[config.mk]
export PLATFORM = ihp-sg13g2
export DESIGN_NAME = ascon_add_const
export DESIGN_NICKNAME = d
export VERILOG_FILES = /design/src/rtl/ascon_add_const.sv
export SDC_FILE = /design/constraint.sdc
export NUM_CORES = 1
export LEC_CHECK = 0
export BUFFER_PORTS_ARGS = -buffer_cell sg13g2_buf_2
export CORE_MARGIN = 35
export CORE_UTILIZATION = 52
export CTS_CLUSTER_SIZE = 8
export DETAILED_ROUTE_END_ITERATION = 7
export PLACE_DENSITY = 0.92
export SYNTH_ARGS = -nofsm -noshare
export SYNTH_HDL_FRONTEND = slang
export SYNTH_SLANG_ARGS = --single-unit
[constraint.sdc]
create_clock -name clock_i -period 1 [get_ports clock_i]
set_input_delay 0.1 -clock clock_i [delete_from_list [all_inputs] [get_ports clock_i]]
set_output_delay 0.1 -clock clock_i [all_outputs]
set_load 0.1 [all_outputs]
[src/rtl/ascon_add_const.sv]
// Ascon constant-addition layer (pC): XORs the round constant into the low byte of x2.
// Latency: 1 clock, registered output, one state per clock.
// Backpressure: none; valid_i is accepted every cycle, no ready.
//
// Ports:
//   clock_i   rising-edge clock
//   resetb_i  asynchronous active-low reset (clears add_o and valid_o)
//   valid_i   add_i/round_i carry a transfer this cycle
//   add_i     input state, word 0 = x0 .. word 4 = x4
//   round_i   round index 0..15; indices >= NB_ROUNDS add nothing
//   add_o     registered output state, held while valid_i is low
//   valid_o   add_o holds a fresh result this cycle
//   err_o     (only with ADD_CONST_RANGE_CHECK_EN) registered flag for a
//             valid transfer carrying an out-of-range round index
//
// Optional macro: ADD_CONST_RANGE_CHECK_EN adds the err_o range check.

package ascon_pack;
  typedef logic [4:0][63:0] type_state;
endpackage

module ascon_add_const
  import ascon_pack::*;
#(
  parameter int NB_ROUNDS = 12
) (
  input  logic      clock_i,
  input  logic      resetb_i,
  input  logic      valid_i,
  input  type_state add_i,
  input  logic [3:0] round_i,
  output type_state add_o,
  output logic      valid_o
`ifdef ADD_CONST_RANGE_CHECK_EN
  ,
  output logic      err_o
`endif
);

  logic      round_in_range;
  logic [7:0] round_const;
  type_state next_state;

  assign round_in_range = (int'(round_i) < NB_ROUNDS);

  // Table entry i is {~i, i} on nibbles, i.e. ((0xF - i) << 4) | i.
  // Out-of-range indices contribute nothing so the state passes through.
  always_comb begin
    round_const = 8'h00;
    if (round_in_range) begin
      round_const = {4'hF - round_i, round_i};
    end
  end

  // Only the low byte of x2 is touched; every other bit is a straight copy.
  always_comb begin
    next_state    = add_i;
    next_state[2] = add_i[2] ^ {56'h0, round_const};
  end

  always_ff @(posedge clock_i or negedge resetb_i) begin
    if (!resetb_i) begin
      add_o   <= '0;
      valid_o <= 1'b0;
    end else begin
      valid_o <= valid_i;
      if (valid_i) begin
        add_o <= next_state;
      end
    end
  end

`ifdef ADD_CONST_RANGE_CHECK_EN
  // Updates every cycle, so it drops back to 0 whenever valid_i is low.
  always_ff @(posedge clock_i or negedge resetb_i) begin
    if (!resetb_i) begin
      err_o <= 1'b0;
    end else begin
      err_o <= valid_i & ~round_in_range;
    end
  end
`endif

endmodule

-- Word-level counts from Yosys, hierarchy flattened
Cells that the tools add are included.
- multiplexer cells: 1
- $add $sub $neg: 1
- bitwise operators: 1
- order comparisons: 1
- operator list (cell ; number):
    $xor A64 B8 Y64 ; 1
    $mux W8 ; 1
    $lt A4 B4 Y1 const B ; 1
    $sub A4 B4 Y4 const A ; 1
- register bits: 321
- bits of input ports: 327
- output and inout port bits: 321
- logic and storage cells: 10

-- Longest topological paths before layout
Gate-level depths: netlist (run 1).
- depth in word-level cells: 3
- depth in mapped cells: 5
- mapped depth without buffers: 3

-- Least setup slack after synthesis (run 1)
Ideal clock, no wire load.
- kind: reg2reg
- start point: register, netlist name add_o[0]
- end point: register add_o[0] (netlist name)
- setup slack: 0.261 ns
- clock period less this slack: 0.739 ns
- library setup time: 0.120 ns
- buffers on the path: 0
- arrival: 0.619 ns
- required time: 0.880 ns
- stages on the path, launching flop included: 2
- cells stage by stage: dfrbpq_1 -> mux2_1
- RTL lines (item ; RTL line ; text):
    to (signal assigned) ; 68 ; add_o <= next_state;
    to (decl) ; 32 ; output type_state add_o,

-- Worst setup path after layout (run 1)
- start point: register add_o[163] (netlist name)
- end point: output add_o[163] (netlist name)
No word-level cell between the ends.

==> results.txt, run 1 <==
----------------------------------------------------
[Clock tree]
  Clock edge transition at the registers on the reported setup and hold paths ... 0.03 ns
  Clock sink count ... 321
  Clock buffers created by TritonCTS ... 50
  Maximum buffer depth of the clock tree ... 3
  Clock Root Buffer ... buf_8
  CTS H-tree lvls ... 3
  Worst skew pair latency ... 0.31 ns
  Clock tree from TritonCTS ... built

[Critical path]
  Maximum single-stage delay on the critical path ... 0.26 ns
  Kind of end point of the critical path ... output pin
  Largest fanout of any net on the critical path ... 2
  Startpoint of the most critical register-to-register path ... add_o[41]
  Type of origin of the critical path ... flop
  CP bufs+invs ... 1
  Cell with the biggest individual delay on the critical path ... buf_2
  Signal arrival time at the worst endpoint ... 0.82 ns
  Crit path kind ... flop to output pin
  Crit path from ... add_o[163]
  Critical-path cell list ... buf_2
  Required time of the critical path ... 0.90 ns
  Critical path's top delay family ... buffers and inverters

[Floorplan]
  Height of the chip ... 282 um
  Core Region ... 44100 um2
  Number of rows created at floorplan ... 55
  Die Width ... 282 um
  I/O pins ... 648
  Starting density of the core ... 53.1%
  Number of tap cells inserted ... 0
  DIE AREA ... 79700 um2

[Timing]
  Total negative slack ... 0 ns
  Min Clock Period, post-route ... 0.918 ns
  Final setup violation count ... 0
  Worst Skew ... 0 ns
  RSZ-0062 raised after global routing ... false
  Fin. max-slew vios ... 0
  Number of hold violations in the final report ... 0
  Achievable frequency ... 1.09 GHz
  Period Utilization, post-route ... 91.8%
  Slew of the pin with the lowest slew margin ... 0.298 ns
  Number of max-fanout violations in the final report ... 0
  Max-Slew Margin vs Limit ... 88.1%

[Routing]
  Mean routed wirelength per cell ... 56.4 um
  Overall via count from detail_route ... 12358
  Per-cell via count in the routed design ... 6.81
  Routed length on Metal4 ... 8610 um
  DRC ... 0
  Detailed Route WL ... 102000 um
  Routed wl Metal3 ... 39400 um
  Residual antenna-violating net count after detailed routing ... 0
  Number of optimization iterations in the first detailed-route pass ... 5
  Sum of routed wire segments on Metal2 ... 54400 um
  1st-iter DRT viols ... 1281

[Hold path]
  Worst min-delay path class ... input pin to flop
  Startpoint of the most critical hold path ... add_i[131]

[Logic synthesis]
  Most common flop cell mapped by yosys ... dfrbpq_1
  Most common cell in the netlist ... dfrbpq_1
  Synthesized area divided by synthesized cell count ... 33.2 um2
  Cells after Synth ... 705
  Yosys warnings ... 1
  Dominant cells by area after synthesis ... dfrbpq_1 67%, mux2_1 24%, buf_16 7.0%
  Cell type with the largest total area after synthesis ... dfrbpq_1
  Most numerous cell types in the synthesized netlist ... 321 x dfrbpq_1, 314 x mux2_1, 36 x buf_16
  Synth unique cells ... 14
  Total nets after synthesis ... 1032
  Portion of synthesized cell area occupied by the leading cell type ... 67.1%
  Area of the mapped netlist ... 23400 um2
  Number of storage elements in the synthesis netlist ... 321
  Register area share after synthesis ... 67.1%

[Job]
  Reported max-cap violation count ... 0

[Final layout]
  Signed area change from the synthesized netlist to the final layout ... 56.6%
  Final std cell area, no fill ... 36700 um2
  Count of antenna diodes in the layout ... 0
  Fraction of layout cells with a size suffix above 1 ... 43.4%
  Final design utilization ... 83.2%
  Layout net count ... 2136

[Global routing]
  Total track usage ... 15.5%
  Initial antenna violation count ... 0
  Via count of the first global-routing pass ... 12108
  Global-route wire length before repair ... 131000 um
  Aggregate global routing overflow ... 0
  Largest net degree at the start of global routing ... 9

[Placed design]
  Last weighted congestion value of the routability-driven placer ... 0.650
  Input/output buffers ... 647
  Total placed instance area ... 29200 um2
  Total half-perimeter wirelength after legalization and detailed placement ... 61600 um

[Power]
  Power density relative to cell area ... 1090 nW/um2
  Maximum vdd drop ... 33.0 mV
  Static leakage ... 960 nW

[Status]
  Result of the run ... completed

----------------------------------------------------
==> power by group <==
group	switching (mW)	total (mW)	internal (mW)
Combinational	6.23	8.82	2.59
Sequential	0.687	19.2	18.5
Clock	4.33	12.1	7.75
Total	11.2	40.1	28.8
==> metal layers <==
layer   up-vias  GRT usage, %  share of wire [%]
Metal5        -             0             0.0088
Metal3      869          21.1                 38
Metal1     4997             -                  -
Metal4        8          1.69                8.4
Metal2     6484          41.3                 53
==> sequential cells by signal, indices dropped and copies added (netlist names) <==
name and count:
add_o 320, valid_o 1
==> what timing repair did <==
action	CTS	global route
setup endpoints to repair	0	2
setup buffers	0	0
resized for setup	0	2
hold buffers	302	7
hold endpoints to repair	309	7
==> layout by cell type (no fill, tap or decap), types with 3 or more instances in the layout <==
| cell type | n |
|---|---|
| inv_1 | 3 |
| mux2_1 | 314 |
| buf_8 | 36 |
| dfrbpq_1 | 321 |
| nor2_1 | 4 |
| dlygate4sd3_1 | 309 |
| xnor2_1 | 6 |
| buf_16 | 50 |
| a21oi_1 | 6 |
| buf_4 | 10 |
| buf_1 | 51 |
| buf_2 | 693 |
| nand2_1 | 3 |
==> final timing paths <==
check	end	slack, ns	depth (start not counted)
max in group asynchronous	add_o[138]	0.39	3
hold reg to reg	add_o[198]	0.31	1
min in group asynchronous	add_o[237]	0.18	2
setup reg to reg	add_o[41]	0.45	1
hold / removal	add_o[131]	0.03	3
setup / recovery	add_o[163]	0.08	1
==> area by class of cell <==
type / instances / area (um2)
fill: 1086 / 7410
clock buffer: 58 / 2430
clock inverter: 1 / 5.44
timing repair buffer: 1091 / 12500
inverter: 2 / 10.9
multi-input combinational: 343 / 5990
sequential: 321 / 15700
==> metrics by stage <==
stage,power [mW],instances,hold slack [ns],setup WS (ns)
finish,40.1,1816,0.0256,0.0824
global route,40.6,1816,-0.00546,0.0208
CTS,39.2,1809,-0.00719,0.00191
detailed placement,26.8,1448,0.290,-0.0626
global placement,26.6,1447,0.289,0.0938
floorplan,24.6,705,0.132,0.261
==> cells by family after synthesis <==
| family | share of synthesized area [%] |
|---|---|
| AO/OA/AOI/OAI | 0.341 |
| AND/OR/NAND/NOR | 0.542 |
| flip-flops | 67.1 |
| multiplexers | 24.3 |
| XOR/XNOR | 0.372 |
| buffers and inverters | 7.32 |
Note: power is estimated with default switching activity, not from simulation.
==> inputs of run 2 (changes only) <==
Settings changed: BUFFER_PORTS_ARGS -buffer_cell sg13g2_buf_2 to -buffer_cell sg13g2_buf_4.
==> run 2 against run 1 <==
First-iteration DRC count shrank 5.1%. Flip-flop and latch count unchanged. Non-clock buffer count down 7. Via count grew 1.0%. Global-route usage grew 1.5 points. Critical path type unchanged.
==> results.txt, run 2 (same netlist as run 1, synthesis figures left out) <==
----------------------------------------------------
[Power]
  Power density relative to cell area ... 1030 nW/um2 (-5.6%)
  Switching power share of the total ... 28.1% (+0.059 points)
  Static leakage ... 858 nW (-11%)
  PnR Total Power ... 41.3 mW (+2.9%)
  Proportion of power drawn by the clock network ... 29.6% (-0.5 points)
  Switching power of the nets ... 11.6 mW (+3.1%)
  Maximum vdd drop ... 14.8 mV (-55%)
  Reg power frac ... 46.7% (-1.2 points)
  Pint ... 29.7 mW (+2.8%)
  Combinational power share ... 23.7% (+1.7 points)

[Floorplan]
  Starting density of the core ... 53.1% (unchanged)
  I/O pins ... 648 (unchanged)
  Core Region ... 44100 um2 (unchanged)
  Number of rows created at floorplan ... 55 (unchanged)
  DIE AREA ... 79700 um2 (unchanged)
  Number of tap cells inserted ... 0 (unchanged)
  Die Width ... 282 um (unchanged)
  Height of the chip ... 282 um (unchanged)

[Critical path]
  Critical path's top delay family ... flip-flops
  Kind of end point of the critical path ... output pin
  Required time of the critical path ... 0.90 ns (about the same)
  Largest fanout of any net on the critical path ... 2 (unchanged)
  Maximum single-stage delay on the critical path ... 0.26 ns (about the same)
  Levels on crit path ... 1 (unchanged)
  Startpoint of the most critical register-to-register path ... add_o[125]
  Crit path kind ... flop to output pin
  Cell with the biggest individual delay on the critical path ... dfrbpq_1
  Critical-path cell list ... buf_4
  Crit path from ... add_o[125]
  CP bufs+invs ... 1 (unchanged)
  Number of cell instances on the worst register-to-register path ... 1 (unchanged)
  Type of origin of the critical path ... flop
  Signal arrival time at the worst endpoint ... 0.80 ns (-0.02 ns)

[Routing]
  Residual antenna-violating net count after detailed routing ... 0 (unchanged)
  Per-cell via count in the routed design ... 6.90 (+1.3%)
  1st-iter DRT viols ... 1216 (-5.1%)
  Mean routed wirelength per cell ... 60.8 um (+7.9%)
  DRC ... 0 (unchanged)
  Number of optimization iterations in the first detailed-route pass ... 5 (unchanged)
  Routed length on Metal4 ... 9900 um (+15%)
  Detailed Route WL ... 110000 um (+7.6%)
  Routed wl Metal3 ... 42100 um (+6.9%)
  Sum of routed wire segments on Metal2 ... 58000 um (+6.7%)
  Overall via count from detail_route ... 12482 (+1.0%)

[Clock tree]
  CTS H-tree lvls ... 3 (unchanged)
  Clock edge transition at the registers on the reported setup and hold paths ... 0.03 ns (about the same)
  Resize count post-CTS ... 0 (unchanged)
  Maximum buffer depth of the clock tree ... 3 (unchanged)
  Worst skew pair latency ... 0.32 ns (about the same)
  Clock buffers created by TritonCTS ... 50 (unchanged)
  Clock sink count ... 321 (unchanged)
  Clock tree from TritonCTS ... built
  Clock Root Buffer ... buf_8

[Timing]
  Worst Skew ... 0 ns (unchanged)
  Achievable frequency ... 1.11 GHz (+1.8%)
  Min Clock Period, post-route ... 0.901 ns (-0.0161 ns)
  Number of max-fanout violations in the final report ... 0 (unchanged)
  Total negative slack ... 0 ns (unchanged)
  Period Utilization, post-route ... 90.1% (-1.6 points)
  Number of hold violations in the final report ... 0 (unchanged)
  Final setup violation count ... 0 (unchanged)
  Fin. max-slew vios ... 0 (unchanged)
  Max-Slew Margin vs Limit ... 87.7% (-0.41 points)
  RSZ-0062 raised after global routing ... false
  Slew of the pin with the lowest slew margin ... 0.308 ns (+0.0102 ns)

[Placed design]
  Total half-perimeter wirelength after legalization and detailed placement ... 64700 um (+5.0%)
  Input/output buffers ... 647 (unchanged)
  Last weighted congestion value of the routability-driven placer ... 0.649 (-0.25%)

[Job]
  Reported max-cap violation count ... 0 (unchanged)

[Final layout]
  Layout net count ... 2129 (-0.33%)
  Flip-flop count of the largest register after layout ... 320 (unchanged)
  Leading cell types in the layout, fill and taps excluded ... 657 x buf_4, 321 x dfrbpq_1, 314 x mux2_1
  Number of fill cells ... 780 (-28%)
  Signed area change from the synthesized netlist to the final layout ... 70.7%
  Largest registers ... add_o x320, valid_o x1
  Fraction of layout cells with a size suffix above 1 ... 42.5% (-0.99 points)
  Register bank with the most flops ... add_o
  Most common cell after layout, fill and taps aside ... buf_4

[Hold path]
  Hold Path Depth ... 2 (-1)
  Startpoint of the most critical hold path ... add_i[54]
  Worst min-delay path class ... input pin to flop

[Status]
  Result of the run ... completed

[Global routing]
  Largest net degree at the start of global routing ... 9 (unchanged)
  Aggregate global routing overflow ... 0 (unchanged)
  Total track usage ... 17.0% (+1.5 points)
  Global-route wire length before repair ... 142000 um (+8.1%)
  Initial antenna violation count ... 2 (+2)
  Via count of the first global-routing pass ... 12390 (+2.3%)

----------------------------------------------------
[run 2: cell count changes in the layout (fill, tap and decap cells not counted), sizes merged]
cell and delta:
antennanp +1, dlygate4sd3 -3, buf -4
[run 2: layout make-up]
cell class / count / area [um2] / area share, %
Multi-Input combinational cell: 343 / 5990 / 15.0
Antenna cell: 1 / 5.44 / 0.0136
Inverter: 2 / 10.9 / 0.0272
Timing Repair Buffer: 1084 / 15800 / 39.5
Clock buffer: 58 / 2430 / 6.09
Clock inverter: 1 / 5.44 / 0.0136
Sequential cell: 321 / 15700 / 39.3
[run 2: worst paths after layout]
| path | slack [ns] | end |
|---|---|---|
| setup / recovery | 0.1 | add_o[125] |
| hold / removal | 0.03 | add_o[54] |
| setup reg to reg | 0.41 | add_o[125] |
| hold reg to reg | 0.32 | add_o[233] |
| max in group asynchronous | 0.46 | add_o[89] |
| min in group asynchronous | 0.11 | add_o[161] |
[run 2: power groups by stage]
stage                     combinational, mW  sequential, mW  clock [mW]
final                                  9.77            19.3        12.2
after global routing                   9.94            19.3        12.5
after CTS                              9.43            19.1        11.6
after detailed placement               8.53            19.1           0
after global placement                 8.40            19.1           0
after floorplan                        1.28            23.4           0
[run 2: through the flow]
step                      hold slack [ns]  setup WS [ns]  instances  utilization (%)  cell area, um2
after floorplan                     0.132          0.261        705                -           23400
after global placement              0.287         0.0792       1444             73.8           32500
after detailed placement            0.293         0.0711       1444             73.8           32500
after CTS                        -0.00673          0.139       1804             90.5           39900
after global routing              0.00807         0.0604       1810             90.7           40000
final                              0.0293         0.0985       1810             90.7           40000
[run 2: repair_timing]
action / CTS / global route
hold endpoints to repair: 309 / 5
setup endpoints to repair: 0 / 0
hold buffers: 301 / 5
setup buffers: 0 / 0
[run 2: layer usage]
metal	vias up	share of wire [%]	global-route usage, %
Metal5	-	0.10	0
Metal4	15	9.0	2.85
Metal3	884	38	22.7
Metal2	6609	53	44.8
Metal1	4974	-	-
==> inputs of run 3 (changes only) <==
Settings changed: CORE_UTILIZATION 52 to 40, PLACE_DENSITY 0.92 to 0.74, SETUP_SLACK_MARGIN set to 0.2.
==> run 3 against run 2 <==
Clock power barely moved. Worst hold slack improved by 0.0019 ns. Critical path type unchanged. Highest routed layer unchanged. Design area up 9.8%.
==> results.txt, run 3 (same netlist as run 1, synthesis figures left out) <==
----------------------------------------------------
[Status]
  Result of the run ... completed

[Power]
  Proportion of power drawn by the clock network ... 28.1% (-1.5 points)
  Switching power share of the total ... 26.8% (-1.3 points)
  Pint ... 31.2 mW (+5.3%)
  Combinational power share ... 25.7% (+2.0 points)
  Static leakage ... 1580 nW (+84%)
  Switching power of the nets ... 11.4 mW (-1.4%)
  Maximum vdd drop ... 23.7 mV (+60%)
  Power density relative to cell area ... 972 nW/um2 (-5.8%)
  Reg power frac ... 46.1% (-0.6 points)

[Clock tree]
  Clock edge transition at the registers on the reported setup and hold paths ... 0.03 ns (about the same)
  Worst skew pair latency ... 0.31 ns (about the same)
  Clock sink count ... 321 (unchanged)
  Maximum buffer depth of the clock tree ... 3 (unchanged)
  CTS H-tree lvls ... 3 (unchanged)
  Clock tree from TritonCTS ... built
  Clock Root Buffer ... buf_8
  Clock buffers created by TritonCTS ... 50 (unchanged)

[Job]
  Reported max-cap violation count ... 0 (unchanged)

[Critical path]
  Startpoint of the most critical register-to-register path ... add_o[215]
  Crit path from ... add_o[47]
  Maximum single-stage delay on the critical path ... 0.24 ns (-0.02 ns)
  Critical path's top delay family ... flip-flops
  Required time of the critical path ... 0.90 ns (about the same)
  Signal arrival time at the worst endpoint ... 0.70 ns (-0.10 ns)
  Crit path kind ... flop to output pin
  Cell with the biggest individual delay on the critical path ... dfrbpq_1
  CP bufs+invs ... 1 (unchanged)
  Largest fanout of any net on the critical path ... 2 (unchanged)
  Type of origin of the critical path ... flop
  Critical-path cell list ... buf_8
  Kind of end point of the critical path ... output pin

[Global routing]
  Largest net degree at the start of global routing ... 9 (unchanged)
  Aggregate global routing overflow ... 0 (unchanged)
  Total track usage ... 11.7% (-5.2 points)
  Initial antenna violation count ... 0 (-2)
  Via count of the first global-routing pass ... 11912 (-3.9%)
  Global-route wire length before repair ... 123000 um (-13%)

[Floorplan]
  Die Width ... 312 um (+11%)
  Core Region ... 57600 um2 (+31%)
  Height of the chip ... 312 um (+11%)
  DIE AREA ... 97400 um2 (+22%)
  Starting density of the core ... 40.7% (-12 points)
  Number of tap cells inserted ... 0 (unchanged)
  Number of rows created at floorplan ... 63 (+15%)
  I/O pins ... 648 (unchanged)

[Placed design]
  Number of cells in the design after placement ... 1441 (-0.21%)
  Last weighted congestion value of the routability-driven placer ... 0.630 (-2.9%)
  Total half-perimeter wirelength after legalization and detailed placement ... 61700 um (-4.7%)
  Total placed instance area ... 32900 um2 (+1.1%)
  Input/output buffers ... 647 (unchanged)

[Timing]
  Max-Slew Margin vs Limit ... 88.4% (+0.70 points)
  Final setup violation count ... 0 (unchanged)
  Min Clock Period, post-route ... 0.797 ns (-0.104 ns)
  Number of max-fanout violations in the final report ... 0 (unchanged)
  Worst slack on hold paths ... 0.0312 ns (+0.00188 ns)
  Total negative slack ... 0 ns (unchanged)
  Number of hold violations in the final report ... 0 (unchanged)
  Fin. max-slew vios ... 0 (unchanged)
  Achievable frequency ... 1.25 GHz (+13%)
  Worst Skew ... 0 ns (unchanged)
  Slew of the pin with the lowest slew margin ... 0.291 ns (-0.0175 ns)
  Period Utilization, post-route ... 79.7% (-10 points)
  RSZ-0062 raised after global routing ... true

[Final layout]
  Most common cell after layout, fill and taps aside ... buf_8
  Largest registers ... add_o x320, valid_o x1
  Final design utilization ... 76.2% (-14 points)
  Count of antenna diodes in the layout ... 0 (-1)
  Layout net count ... 2141 (+0.56%)
  Number of standard cells in the final layout excluding fillers ... 1821 (+0.61%)
  Fraction of layout cells with a size suffix above 1 ... 55.1% (+13 points)
  Final std cell area, no fill ... 43900 um2 (+9.8%)
  Number of fill cells ... 1666 (+110%)
  Flip-flop count of the largest register after layout ... 320 (unchanged)
  Register bank with the most flops ... add_o
  Leading cell types in the layout, fill and taps excluded ... 363 x buf_8, 336 x buf_4, 319 x dlygate4sd3_1
  Signed area change from the synthesized netlist to the final layout ... 87.4%

[Routing]
  Sum of routed wire segments on Metal2 ... 55200 um (-4.8%)
  Number of optimization iterations in the first detailed-route pass ... 4 (-1)
  Routed length on Metal4 ... 2970 um (-70%)
  Routed wl Metal3 ... 43600 um (+3.5%)
  Residual antenna-violating net count after detailed routing ... 0 (unchanged)
  Per-cell via count in the routed design ... 6.21 (-9.9%)
  Overall via count from detail_route ... 11310 (-9.4%)
  1st-iter DRT viols ... 871 (-28%)
  Mean routed wirelength per cell ... 55.9 um (-8.1%)
  DRC ... 0 (unchanged)
  Detailed Route WL ... 102000 um (-7.6%)

[Hold path]
  Worst min-delay path class ... input pin to flop
  Startpoint of the most critical hold path ... add_i[130]

----------------------------------------------------
[run 3: cell count changes in the layout (fill, tap and decap cells not counted), sizes merged]
cell,previous run,this run
buf,836,835
antennanp,1,0
dlygate4sd3,306,319
[run 3: layout make-up]
class / count / area (um2) / area share (%)
flip-flops and latches: 321 / 16100 / 36.7
clock inverters: 1 / 5.44 / 0.0124
clock buffers: 58 / 2430 / 5.54
inverters: 2 / 10.9 / 0.0248
repair buffers: 1096 / 19400 / 44.1
multi-input cells: 343 / 5990 / 13.6
[run 3: final timing paths]
path	to	slack (ns)	cells after the start
max	add_o[47]	0.20	1
max reg2reg	add_o[215]	0.44	2
min reg2reg	add_o[132]	0.31	2
max in group asynchronous	add_o[301]	0.46	3
min	add_o[130]	0.03	3
min in group asynchronous	add_o[42]	0.18	2
[run 3: metal layers]
| metal | GRT usage (%) | share of wire [%] |
|---|---|---|
| Metal5 | 0 | 0.013 |
| Metal2 | 28.5 | 54 |
| Metal3 | 19.1 | 43 |
| Metal4 | 0.289 | 2.9 |
[run 3: through the flow]
step / total power, mW / worst slack (ns)
floorplan: 24.6 / 0.261
global placement: 27.6 / 0.112
detailed placement: 27.7 / -0.0411
CTS: 41.1 / 0.184
global route: 43.3 / 0.148
finish: 42.7 / 0.203
[run 3: power by group through the flow]
stage	logic, mW	registers (mW)	clock network [mW]
after global routing	11.2	19.8	12.4
after global placement	8.51	19.1	0
after floorplan	1.28	23.4	0
final	11.0	19.7	12.0
after detailed placement	8.57	19.1	0
after CTS	10.3	19.2	11.7
[run 3: what timing repair did]
item / 4_1_cts / 5_1_grt
endpoints found under the setup margin: 250 / 253
gates cloned: 0 / 0
setup buffers: 0 / 2
hold endpoints to repair: 315 / 20
hold buffers: 301 / 18
resized for setup: 250 / 288
